--- config.mk ---
export PLATFORM = ihp-sg13g2
export DESIGN_NAME = ifetch_queue
export DESIGN_NICKNAME = d
export VERILOG_FILES = /design/src/rtl/ifetch_queue_pkg.sv /design/src/rtl/ifetch_queue_sync_fifo.sv /design/src/rtl/ifetch_queue.sv
export SDC_FILE = /design/constraint.sdc
export NUM_CORES = 1
export LEC_CHECK = 0
export ABC_AREA = 1
export BUFFER_PORTS_ARGS = -buffer_cell sg13g2_buf_2
export CELL_PAD_IN_SITES_DETAIL_PLACEMENT = 0
export CELL_PAD_IN_SITES_GLOBAL_PLACEMENT = 1
export CORE_AREA = 22 22 262 289
export DETAILED_ROUTE_END_ITERATION = 10
export DIE_AREA = 0 0 284 311
export PLACE_DENSITY_LB_ADDON = 0.1
export SLEW_MARGIN = 20
export SYNTH_ARGS = -nofsm -noshare
export SYNTH_HDL_FRONTEND = slang
export SYNTH_HIERARCHICAL = 1
export SYNTH_SLANG_ARGS = --single-unit
export TNS_END_PERCENT = 1
--- constraint.sdc ---
create_clock -name clk -period 3.2 [get_ports clk]
set_input_delay 0.64 -clock clk [delete_from_list [all_inputs] [get_ports clk]]
set_output_delay 0.64 -clock clk [all_outputs]
set_load 0.02 [all_outputs]
--- src/rtl/ifetch_queue_pkg.sv ---
// Shared fetch/decode constants: instruction width, default geometry, reset PC,
// filler NOP encoding and the opcode fields the decoder keys on.
// Latency: n/a (declarations only). Backpressure: n/a.
package ifetch_queue_pkg;

    localparam int          INSN_W       = 32;
    localparam int          DEF_ADDR_W   = 7;
    localparam logic [31:0] DEF_RESET_PC = 32'h0000_0000;

    // addi x0, x0, 0
    localparam logic [31:0] INSN_NOP     = 32'h0000_0013;

    // Major opcode field insn[6:2]
    localparam logic [4:0]  OP_IMM       = 5'b00100;
    localparam logic [4:0]  OP_JAL       = 5'b11011;

    // Fetch is word-granular: the two low PC bits are forced to zero.
    function automatic logic [31:0] align_pc(input logic [31:0] pc);
        return {pc[31:2], 2'b00};
    endfunction

endpackage

--- src/rtl/ifetch_queue_sync_fifo.sv ---
// Small synchronous FIFO with flush; head word shown directly from storage.
// Latency: a word pushed at an edge is at the head in the following cycle.
// Backpressure: caller must not push when full unless popping the same cycle.
//
// Ports: clk, rst (sync, active-high), flush_i (clears contents, wins over
// push/pop), push_i/push_dat_i, pop_i (ignored when empty),
// head_vld_o/head_dat_o, count_o (0..DEPTH).
module ifetch_queue_sync_fifo #(
    parameter  int WIDTH = 64,
    parameter  int DEPTH = 4,
    localparam int PTR_W = $clog2(DEPTH),
    localparam int CNT_W = PTR_W + 1
) (
    input  logic             clk,
    input  logic             rst,
    input  logic             flush_i,
    input  logic             push_i,
    input  logic [WIDTH-1:0] push_dat_i,
    input  logic             pop_i,
    output logic             head_vld_o,
    output logic [WIDTH-1:0] head_dat_o,
    output logic [CNT_W-1:0] count_o
);

    logic [DEPTH-1:0][WIDTH-1:0] mem_q;
    logic [PTR_W-1:0]            wr_ptr_q, wr_ptr_d;
    logic [PTR_W-1:0]            rd_ptr_q, rd_ptr_d;
    logic [CNT_W-1:0]            count_q,  count_d;
    logic                        do_pop;

    assign do_pop = pop_i & (count_q != '0);

    always_comb begin
        wr_ptr_d = wr_ptr_q;
        rd_ptr_d = rd_ptr_q;
        count_d  = count_q;
        // DEPTH is a power of two, so pointers wrap naturally.
        if (push_i) wr_ptr_d = wr_ptr_q + PTR_W'(1);
        if (do_pop) rd_ptr_d = rd_ptr_q + PTR_W'(1);
        case ({push_i, do_pop})
            2'b10:   count_d = count_q + CNT_W'(1);
            2'b01:   count_d = count_q - CNT_W'(1);
            default: count_d = count_q;
        endcase
    end

    always_ff @(posedge clk) begin
        if (rst) begin
            mem_q    <= '0;
            wr_ptr_q <= '0;
            rd_ptr_q <= '0;
            count_q  <= '0;
        end else if (flush_i) begin
            wr_ptr_q <= '0;
            rd_ptr_q <= '0;
            count_q  <= '0;
        end else begin
            if (push_i) mem_q[wr_ptr_q] <= push_dat_i;
            wr_ptr_q <= wr_ptr_d;
            rd_ptr_q <= rd_ptr_d;
            count_q  <= count_d;
        end
    end

    assign head_vld_o = (count_q != '0);
    assign head_dat_o = mem_q[rd_ptr_q];
    assign count_o    = count_q;

    overflow_chk: assert property (@(posedge clk) disable iff (rst)
        !(push_i && !do_pop && !flush_i && count_q == CNT_W'(DEPTH)));

endmodule

--- src/rtl/ifetch_queue.sv ---
// Instruction fetch front end: addresses a sync ROM, queues returned words with
// their PC, and hands them to the sequencer; redirect flushes and restarts.
// Latency: 2 cycles from reset release / redirect edge to first insn_valid_o.
// Backpressure: issues a ROM read only while FIFO entries + in-flight read
// (net of this cycle's pop) leave room, so the FIFO never overflows.
//
// Ports: clk, rst (sync, active-high); rom_addr_o/rom_data_i (ROM word
// address, data one cycle later); insn_valid_o/insn_o/insn_pc_o/insn_ready_i
// (head handshake); redirect_valid_i/redirect_pc_i (flush and new target).
module ifetch_queue
    import ifetch_queue_pkg::*;
#(
    parameter int          ADDR_W   = DEF_ADDR_W,
    parameter int          DEPTH    = 4,
    parameter logic [31:0] RESET_PC = DEF_RESET_PC
) (
    input  logic              clk,
    input  logic              rst,
    output logic [ADDR_W-1:0] rom_addr_o,
    input  logic [INSN_W-1:0] rom_data_i,
    output logic              insn_valid_o,
    output logic [INSN_W-1:0] insn_o,
    output logic [31:0]       insn_pc_o,
    input  logic              insn_ready_i,
    input  logic              redirect_valid_i,
    input  logic [31:0]       redirect_pc_i
);

    localparam int CNT_W = $clog2(DEPTH) + 1;
    localparam int OCC_W = CNT_W + 1;
    localparam int ENT_W = INSN_W + 32;

    logic [31:0]       fetch_pc_q,    fetch_pc_d;
    logic              inflight_q,    inflight_d;
    logic [31:0]       inflight_pc_q, inflight_pc_d;

    logic [CNT_W-1:0]  fifo_count;
    logic              fifo_vld;
    logic [ENT_W-1:0]  fifo_head;
    logic [OCC_W-1:0]  occupancy;
    logic              pop;
    logic              push;
    logic              issue;

    // A redirect discards the head, so it is never reported as consumed.
    assign pop  = fifo_vld & insn_ready_i & ~redirect_valid_i;
    assign push = inflight_q & ~redirect_valid_i;

    // Credit: slots already committed (queued + in flight) after this pop.
    assign occupancy = OCC_W'(fifo_count) + OCC_W'(inflight_q) - OCC_W'(pop);
    assign issue     = ~redirect_valid_i & (occupancy < OCC_W'(DEPTH));

    always_comb begin
        fetch_pc_d    = fetch_pc_q;
        inflight_d    = issue;
        inflight_pc_d = inflight_pc_q;
        if (redirect_valid_i) begin
            fetch_pc_d = align_pc(redirect_pc_i);
        end else if (issue) begin
            fetch_pc_d    = fetch_pc_q + 32'd4;
            inflight_pc_d = fetch_pc_q;
        end
    end

    always_ff @(posedge clk) begin
        if (rst) begin
            fetch_pc_q    <= RESET_PC;
            inflight_q    <= 1'b0;
            inflight_pc_q <= '0;
        end else begin
            fetch_pc_q    <= fetch_pc_d;
            inflight_q    <= inflight_d;
            inflight_pc_q <= inflight_pc_d;
        end
    end

    // When nothing issues, the ROM harmlessly re-reads the held address.
    assign rom_addr_o = fetch_pc_q[ADDR_W+1:2];

    ifetch_queue_sync_fifo #(
        .WIDTH (ENT_W),
        .DEPTH (DEPTH)
    ) u_fifo (
        .clk        (clk),
        .rst        (rst),
        .flush_i    (redirect_valid_i),
        .push_i     (push),
        .push_dat_i ({rom_data_i, inflight_pc_q}),
        .pop_i      (pop),
        .head_vld_o (fifo_vld),
        .head_dat_o (fifo_head),
        .count_o    (fifo_count)
    );

    assign insn_valid_o = fifo_vld;
    assign insn_o       = fifo_head[ENT_W-1:32];
    assign insn_pc_o    = fifo_head[31:0];

endmodule

==> results of run 1 <==
-- registers in the layout, indices dropped and copies added (netlist names) --
signal           cells
fetch_pc_q          30
u_fifo/mem_q       256
u_fifo/wr_ptr_q      2
inflight_q           1
u_fifo/rd_ptr_q      2
u_fifo/count_o       3
inflight_pc_q       30
-- cell usage after synthesis (6+ instances only) --
| cell | number |
|---|---|
| a21oi_1 | 431 |
| dfrbpq_1 | 324 |
| o21ai_1 | 308 |
| inv_1 | 304 |
| nand2_1 | 164 |
| a22oi_1 | 92 |
| buf_1 | 73 |
| buf_16 | 28 |
| buf_2 | 26 |
| buf_4 | 26 |
| nor2_1 | 23 |
| nand3_1 | 21 |
| nand2b_1 | 17 |
| xnor2_1 | 8 |
| buf_8 | 7 |
| nor2b_1 | 7 |
| nor3_1 | 6 |
-- metal layers --
layer   vias to the layer above  global-route usage  part of all wire
Metal5                        -                   0                 0
Metal4                        0           0.0005316             0.015
Metal3                      128              0.1390              0.46
Metal2                     6008              0.1975              0.53
Metal1                     7416                   -                 -
-- metrics by stage --
step | instances | hold slack (ps)
after floorplan | 2226 | 265.5
after global placement | 2429 | 275.2
after detailed placement | 2429 | 278.0
after CTS | 2487 | 285.8
after global routing | 2487 | 293.1
final | 2487 | 283.2
-- cell type report --
class | count | area (um^2) | area share
Sequential cell | 324 | 15870 | 0.4507
Tie cell | 332 | 2410 | 0.06841
Clock inverter | 1 | 10.89 | 0.0003091
Timing Repair Buffer | 363 | 2903 | 0.08243
Clock buffer | 57 | 2390 | 0.06785
Multi-Input combinational cell | 1102 | 9947 | 0.2824
Inverter | 308 | 1687 | 0.04791
-- placed cells by master, fill, tap and decap left out, types with 5 or more instances in the layout --
| cell | count |
|---|---|
| a21oi_1 | 431 |
| buf_1 | 218 |
| xnor2_1 | 8 |
| dfrbpq_1 | 324 |
| nor3_1 | 6 |
| nand2_1 | 164 |
| inv_1 | 304 |
| nand3_1 | 21 |
| nor3_2 | 5 |
| buf_8 | 9 |
| buf_16 | 48 |
| buf_2 | 144 |
| tiehi | 324 |
| nand2b_1 | 17 |
| nor2_1 | 23 |
| a22oi_1 | 92 |
| o21ai_1 | 308 |
| nand4_1 | 5 |
| nand2_2 | 5 |
| tielo | 8 |
| nor2b_1 | 7 |
-- worst register-to-register path, delay by kind of cell (launching register included) --
kind	cells	stage delay, ps
buffers and inverters	1	140
flip-flops	1	240
AND/OR/NAND/NOR	14	2080
-- power groups by stage --
stage	registers, mW	logic (mW)	clock network [mW]
2_1_floorplan	5.65	0.236	0
3_3_place_gp	5.67	0.340	0
3_5_place_dp	5.67	0.344	0
4_1_cts	5.63	0.345	3.66
5_1_grt	5.63	0.398	3.82
6_report	5.62	0.347	3.60
-- worst paths after layout --
| kind | to | start | cells past startpoint | slack [ps] |
|---|---|---|---|---|
| setup / recovery | fetch_pc_q[31] | fetch_pc_q[2] | 15 | 620 |
| hold / removal | u_fifo/mem_q[56] | u_fifo/mem_q[56] | 2 | 280 |
| setup reg to reg | fetch_pc_q[31] | fetch_pc_q[2] | 15 | 620 |
| hold reg to reg | u_fifo/mem_q[56] | u_fifo/mem_q[56] | 2 | 280 |
-- cell families after synthesis --
| group | Yosys count | share of synthesized area |
|---|---|---|
| AOI/OAI and AO/OA | 833 | 0.2568 |
| buffers and inverters | 468 | 0.1417 |
| DFF | 324 | 0.5273 |
| and+or+nand+nor | 261 | 0.06968 |
| other | 3 | 0.0007233 |
| xor gates and xnor gates | 8 | 0.003857 |
==> impl_metrics.csv, run 1 <==
group,metric,value,unit
setup_path,crit_top_cell,"nor3_2",
setup_path,path_cells,"nand2_2 > nor3_2 > nand4_1 > buf_1 > nor3_2 > nand4_1 > nor3_2 > nand4_1 > nor3_2 > nand4_1 > nor3_2 > nand3_1 > nand2_1 > nor2b_2 > nor2b_1",
routing,drc_errors,0,
clock_network,cts_resized,0,
timing,hold_viol_final,0,
floorplanning,num_tap_cells,0,
routing,postRouteAntennaNets,0,
routing,drt_pre_antenna_iters,4,
setup_path,crit_slowest_cell,"nand4_1",
synthesis,synthCells,1897,
timing,slew_headroom,0.8303,
grt,overflow,0,
floorplanning,rows,70,
timing,min_period,2577,ps
clock_network,cts_made_buffers,50,
pwr,seqPwrFrac,0.587,
pwr,clock_power_share,0.376,
floorplanning,die_height,311,um
synthesis,netlist_area,30110,um^2
timing,setup_ws,623.2,ps
floorplanning,core_area,63380,um^2
clock_network,insertion_delay,330,ps
cells_and_area,fin_nets,2549,
setup_path,critPathKind,"reg2reg",
setup_path,start_kind,"register",
grt,grt_start_max_net_pins,9,
floorplanning,initial_core_util,0.4750,
placement,dp_hpwl,43.57,mm
pwr,ir_worst_vdd,7.192,mV
cells_and_area,design_area,35220,um^2
clock_network,cts_setup_buffers,0,
placement,dp_slack,623.6,ps
placement,placed_area,32820,um^2
pwr,power,9.576,mW
pwr,swShare,0.1574,
timing,clock.fmax,388.1,MHz
timing,period_share,0.8052,
routing,metal3_length,25.74,mm
run,drv_cap,0,
clock_network,clk_pin_slew,30,ps
cells_and_area,drive_gt1_frac,0.08967,
pwr,power_density,271.9,nW/um^2
cells_and_area,areaGrowthSynthToFinish,16.98,%
synthesis,synth_top_area_frac,0.5273,
timing,finalSetupViolCount,0,
pwr,p_leak,1910,nW
synthesis,ys_ff_latch,324,
clock_network,cts.sinks,324,
timing,fin_setup_tns,0,ps
routing,drt-initial-drc-count,555,
timing,drv_fanout,0,
synthesis,synth.distinct_cells,30,
synthesis,yosysTopAreaCell,"dfrbpq_1",
setup_path,path_max_fanout,5,
grt,antenna_found_initial,0,
routing,viasPerCell,5.449,
synthesis,yosysSeqAreaShare,0.5273,
timing,rsz0062_at_grt,"false",
cells_and_area,insertedDiodeCount,0,
placement,io_buffers,137,
clock_network,cts_tree,"built",
pwr,switching_power,1.508,mW
timing,slew_violations,0,
routing,drt_wl_total,56.14,mm
floorplanning,die_w,284,um
synthesis,ys.flop_type,"dfrbpq_1",
synthesis,synthTopCellsByArea,"dfrbpq_1 53%, a21oi_1 13%, o21ai_1 9.3%, inv_1 5.5%, buf_16 4.2%",
clock_network,h-tree-depth,3,
cells_and_area,final_util,0.5557,
routing,wl_per_cell,22.57,um
routing,metal4WireLength,866,um
min_path,hold_path_class,"reg2reg",
floorplanning,boundaryPins,140,
setup_path,crit_required,3400,ps
grt,grt_pass1_wl,89.24,mm
cells_and_area,nFillCells,3652,
grt,first_global_vias,13861,
clock_network,clockRootBuffer,"buf_8",
clock_network,cts_buffer_depth,3,
placement,routabilityCongestion,0.5268,
floorplanning,die_area,88320,um^2
setup_path,worstPathArrival,2780,ps
routing,vias,13552,
clock_network,holdBufCountCts,0,
routing,wl_metal2,29.54,mm
grt,grt_usage,0.08291,
setup_path,path_delay_family,"simple AND/OR/NAND/NOR gates",
setup_path,worst-path-buf-inv,1,
synthesis,yosysWarnings,4,
timing,finClkSkew,9.599,ps
synthesis,avgSynthCellArea,15.87,um^2
setup_path,slowest_delay,290,ps
outcome,status,"completed",
timing,worst_pin_slew,425.5,ps
pwr,internal_power,8.066,mW
pwr,combPwrFrac,0.036,
setup_path,critPathCaptureType,"register",
No activity file was read; power rests on OpenSTA's default activity.
==> inputs of run 2 (changes only) <==
- CORE_AREA: 22 22 262 289 -> 22 22 276 304
- DIE_AREA: 0 0 284 311 -> 0 0 298 326
- clock period: 3.2 -> 2.2 ns (I/O delays scaled with it)
==> run 2 against run 1 <==
  * Via count rose by 1.6%
  * Sequential share of layout area fell by 0.68 points
  * Routed wire length rose by 4.3%
  * Cell count rose by 1.5%
  * Global-route usage fell by 0.35 points
  * Critical path type unchanged
  * Largest cell class unchanged
  * Largest power group unchanged
==> impl_metrics.csv, run 2 (synthesized netlist as in run 1, its figures left out) <==
group,metric,value,unit
min_path,hold_path_class,"reg2reg",
cells_and_area,layout_commonest_cell,"a21oi_1",
routing,drc_errors,0,
placement,io_buffers,137,
timing,drv_fanout,0,
setup_path,critPathCaptureType,"register",
floorplanning,die_area,97150,um^2
clock_network,cts_buffer_depth,3,
grt,first_global_vias,14412,
timing,slew_violations,0,
floorplanning,initial_core_util,0.4239,
clock_network,holdBufCountCts,0,
routing,metal4WireLength,681,um
run,drv_cap,0,
cells_and_area,areaGrowthSynthToFinish,18.82,%
grt,grt_pass1_wl,93.12,mm
clock_network,cts.sinks,324,
timing,rsz0062_at_grt,"true",
grt,antenna_found_initial,0,
setup_path,crit_required,2340,ps
pwr,p_leak,2355,nW
placement,routabilityCongestion,0.5224,
routing,drt-initial-drc-count,570,
setup_path,r2r_slack,80,ps
timing,hold_viol_final,0,
grt,overflow,0,
timing,period_share,0.9617,
setup_path,start_kind,"register",
cells_and_area,fin_nets,2586,
floorplanning,num_tap_cells,0,
pwr,ir_worst_vdd,10.36,mV
cells_and_area,insertedDiodeCount,0,
timing,fin_setup_tns,0,ps
pwr,power_density,399.8,nW/um^2
setup_path,critPathKind,"reg2reg",
floorplanning,die_w,298,um
setup_path,path_max_fanout,4,
cells_and_area,final_cell_mix,"431 x a21oi_1, 324 x tiehi, 322 x dfrbpq_1",
clock_network,cts_tree,"built",
routing,drt_pre_antenna_iters,4,
routing,wl_metal2,30.14,mm
floorplanning,die_height,326,um
floorplanning,boundaryPins,140,
routing,vias,13770,
timing,slew_headroom,0.9029,
routing,metal3_length,27.74,mm
clock_network,insertion_delay,270,ps
cells_and_area,drive_gt1_frac,0.09826,
floorplanning,rows,74,
pwr,power,14.30,mW
clock_network,h-tree-depth,3,
cells_and_area,top_regs,"u_fifo/mem_q x256, fetch_pc_q x30, inflight_pc_q x30",
outcome,status,"completed",
timing,finClkSkew,4.553,ps
timing,finalSetupViolCount,0,
routing,viasPerCell,5.456,
floorplanning,core_area,71030,um^2
timing,worst_pin_slew,243.5,ps
grt,grt_usage,0.07940,
clock_network,clockRootBuffer,"buf_16",
cells_and_area,regMostFlops,"u_fifo/mem_q",
clock_network,clk_pin_slew,30,ps
cells_and_area,nFillCells,4253,
cells_and_area,largest_register_ffs,256,
timing,clock.fmax,472.6,MHz
routing,drt_wl_total,58.57,mm
placement,dp_hpwl,45.24,mm
routing,postRouteAntennaNets,0,
clock_network,cts_made_buffers,50,
setup_path,worstPathArrival,2260,ps
routing,wl_per_cell,23.20,um
timing,min_period,2116,ps
grt,grt_start_max_net_pins,9,
run 2: changes by cell type in the layout (fill, tap and decap cells not counted), sizes merged:
cell  before  now
buf      420  457
run 2: final timing paths:
path,startpoint,to,cells after the start
setup / recovery,fetch_pc_q[3],fetch_pc_q[29],16
hold reg to reg,u_fifo/mem_q[10],u_fifo/mem_q[10],2
hold / removal,u_fifo/mem_q[10],u_fifo/mem_q[10],2
setup reg to reg,fetch_pc_q[3],fetch_pc_q[29],16
run 2: where the power goes:
part | total (mW) | internal, mW | switching (mW)
Combinational | 0.521 | 0.172 | 0.349
Clock | 5.60 | 3.77 | 1.83
Sequential | 8.18 | 8.12 | 0.0655
run 2: what timing repair did:
action | 4_1_cts | 5_1_grt
pin swaps | 0 | 1
setup buffers | 1 | 1
gates resized for setup | 0 | 5
cloned | 0 | 0
setup endpoints to repair | 1 | 12
run 2: routing by layer:
| metal | share of wire | GRT usage |
|---|---|---|
| Metal2 | 0.51 | 0.1861 |
| Metal3 | 0.47 | 0.1360 |
| Metal4 | 0.012 | 0.00004407 |
| Metal5 | 0 | 0 |
run 2: worst max-delay path: stages, from the launching register on:
cell and delay, ps:
dfrbpq_1 180, nand2_2 80, nor3_2 90, nand4_1 180
nor3_2 140, nand4_1 170, nor3_2 130, nand4_1 150
buf_2 120, nor3_2 90, nand4_1 110, buf_2 120
nor2_2 70, nand2_2 90, o21ai_1 120, nand2_1 80
a21oi_1 70
run 2: per-stage QoR:
step           cell area [um^2]  setup WS (ps)  cells  hold WS [ps]    util
6_report                  35770          84.26   2524         281.9  0.5036
3_3_place_gp              33150          36.53   2464         274.8  0.4667
5_1_grt                   35770         -84.48   2524         294.3  0.5036
3_5_place_dp              33150          11.07   2464         277.8  0.4667
4_1_cts                   35750          58.34   2523         285.5  0.5034
2_1_floorplan             32490          11.20   2226         265.5       -
run 2: layout make-up:
class	instances	area, um^2	share of cell area
Sequential cell	324	15880	0.4438
Multi-Input combinational cell	1102	9947	0.2781
Timing Repair Buffer	400	3253	0.09095
Clock buffer	57	2586	0.07228
Tie cell	332	2410	0.06736
Inverter	308	1689	0.04722
Clock inverter	1	10.89	0.0003043
==> inputs of run 3 (changes only) <==
- GPL_TIMING_DRIVEN: default -> 0
==> run 3 against run 2 <==
  * Non-clock buffer count grew 62
  * Worst setup slack worse by 25 ps
  * Critical path depth grew 2
  * Sequential power is essentially flat
  * Maximum frequency shrank 1.2%
  * Clock power rose by 1%
  * Critical path type unchanged
==> impl_metrics.csv, run 3 (synthesized netlist as in run 1, its figures left out) <==
group,metric,value,unit
placement,dp_slack,-619.4,ps
cells_and_area,regMostFlops,"u_fifo/mem_q",
timing,rsz0062_at_grt,"true",
timing,finClkSkew,7.387,ps
clock_network,clk_pin_slew,30,ps
timing,worst_pin_slew,359.7,ps
grt,grt_usage,0.1058,
routing,vias,15095,
timing,worst_hold_slack,283.4,ps
clock_network,h-tree-depth,3,
timing,drv_fanout,0,
timing,slew_violations,0,
pwr,ir_worst_vdd,6.881,mV
setup_path,critPathCaptureType,"register",
cells_and_area,final_cells,2586,
setup_path,crit_required,2360,ps
cells_and_area,fin_nets,2648,
min_path,hold_path_class,"reg2reg",
floorplanning,die_height,326,um
cells_and_area,final_util,0.5303,
grt,first_global_vias,15006,
setup_path,worstPathArrival,2300,ps
placement,io_buffers,137,
routing,postRouteAntennaNets,0,
clock_network,cts_made_buffers,50,
timing,setup_ws,59.40,ps
floorplanning,num_tap_cells,0,
cells_and_area,design_area,37670,um^2
floorplanning,initial_core_util,0.4239,
placement,dpl.cell_count,2509,
pwr,power_density,383.4,nW/um^2
timing,period_share,0.9730,
grt,grt_pass1_wl,115.5,mm
grt,grt_start_max_net_pins,9,
setup_path,crit_top_cell,"nor3_2",
timing,slew_headroom,0.8565,
clock_network,cts_buffer_depth,3,
timing,finalSetupViolCount,0,
routing,viasPerCell,5.837,
outcome,status,"completed",
routing,drc_errors,0,
clock_network,holdBufCountCts,0,
run,drv_cap,0,
cells_and_area,largest_register_ffs,256,
cells_and_area,multi_input_area,9957,um^2
clock_network,clockRootBuffer,"buf_16",
cells_and_area,layout_commonest_cell,"a21oi_1",
grt,antenna_found_initial,0,
setup_path,start_kind,"register",
timing,min_period,2141,ps
cells_and_area,nFillCells,4116,
cells_and_area,top_regs,"u_fifo/mem_q x256, fetch_pc_q x30, inflight_pc_q x30",
timing,clock.fmax,467.2,MHz
placement,placed_area,34800,um^2
routing,wl_per_cell,30.59,um
setup_path,path_delay_family,"simple AND/OR/NAND/NOR gates",
setup_path,path_max_fanout,3,
floorplanning,boundaryPins,140,
setup_path,crit_slowest_cell,"dfrbpq_2",
routing,drt_wl_total,79.10,mm
setup_path,worst-path-buf-inv,4,
setup_path,slowest_delay,180,ps
floorplanning,core_area,71030,um^2
clock_network,insertion_delay,280,ps
floorplanning,die_w,298,um
setup_path,path_cells,"nand2_2 > nor3_2 > nand4_1 > buf_2 > nor3_2 > nand4_1 > buf_2 > nor3_2 > nand4_1 > buf_2 > nor3_2 > nand4_1 > buf_2 > nor3_2 > nand3_1 > nand2_1 > nor2b_2 > nor2b_1",
floorplanning,rows,74,
grt,overflow,0,
routing,drt-initial-drc-count,817,
pwr,p_leak,2287,nW
cells_and_area,drive_gt1_frac,0.1357,
timing,hold_viol_final,0,
clock_network,cts_tree,"built",
floorplanning,die_area,97150,um^2
cells_and_area,insertedDiodeCount,0,
setup_path,critPathKind,"reg2reg",
routing,drt_pre_antenna_iters,5,
cells_and_area,regArea,15880,um^2
cells_and_area,final_cell_mix,"431 x a21oi_1, 324 x tiehi, 320 x dfrbpq_1",
cells_and_area,areaGrowthSynthToFinish,25.11,%
placement,dp_hpwl,62.38,mm
clock_network,cts.sinks,324,
placement,routabilityCongestion,0.5214,
-- run 3: worst paths after layout --
path                                   startpoint                 to  slack [ps]  cells past startpoint
worst max-delay path                fetch_pc_q[3]     fetch_pc_q[31]          60                     18
worst min-delay path            u_fifo/mem_q[188]  u_fifo/mem_q[188]         280                      2
worst max register to register      fetch_pc_q[3]     fetch_pc_q[31]          60                     18
worst min register to register  u_fifo/mem_q[188]  u_fifo/mem_q[188]         280                      2
-- run 3: tightest hold or removal path, stage by stage, from the launching register on --
cell and delay [ps]:
dfrbpq_1 170, inv_1 30, a21oi_1 50
-- run 3: what timing repair did --
action                     4_1_cts  5_1_grt
setup buffers                   13        6
setup endpoints to repair      250      245
gates resized for setup         21       32
pin swaps                       11       12
-- run 3: per-stage QoR --
step / power (mW) / setup TNS (ps)
after floorplan: 8.566 / 0
after global placement: 8.786 / -5749
after detailed placement: 8.826 / -127360
after CTS: 14.47 / -99.37
after global routing: 14.77 / -447.5
final: 14.44 / 0
-- run 3: area by class of cell --
type,count,area share
Sequential cell,324,0.4216
Multi-Input combinational cell,1102,0.2644
Clock buffer,57,0.06864
Buffer,160,0.06855
Timing Repair Buffer,302,0.06754
Tie cell,332,0.06397
Inverter,308,0.04504
Clock inverter,1,0.0002890
-- run 3: where the power goes --
group,internal [mW],switching [mW],total (mW)
combinational,0.195,0.395,0.590
sequential,8.12,0.0681,8.18
clock,3.77,1.89,5.67
-- run 3: routing by layer --
| layer | global-route usage | routed length [um] | vias up |
|---|---|---|---|
| Metal2 | 0.2703 | 40800 | 6997 |
| Metal4 | 0.005068 | 4491 | 6 |
| Metal1 | - | - | 7634 |
| Metal3 | 0.1597 | 33770 | 458 |
| Metal5 | 0 | 36 | - |
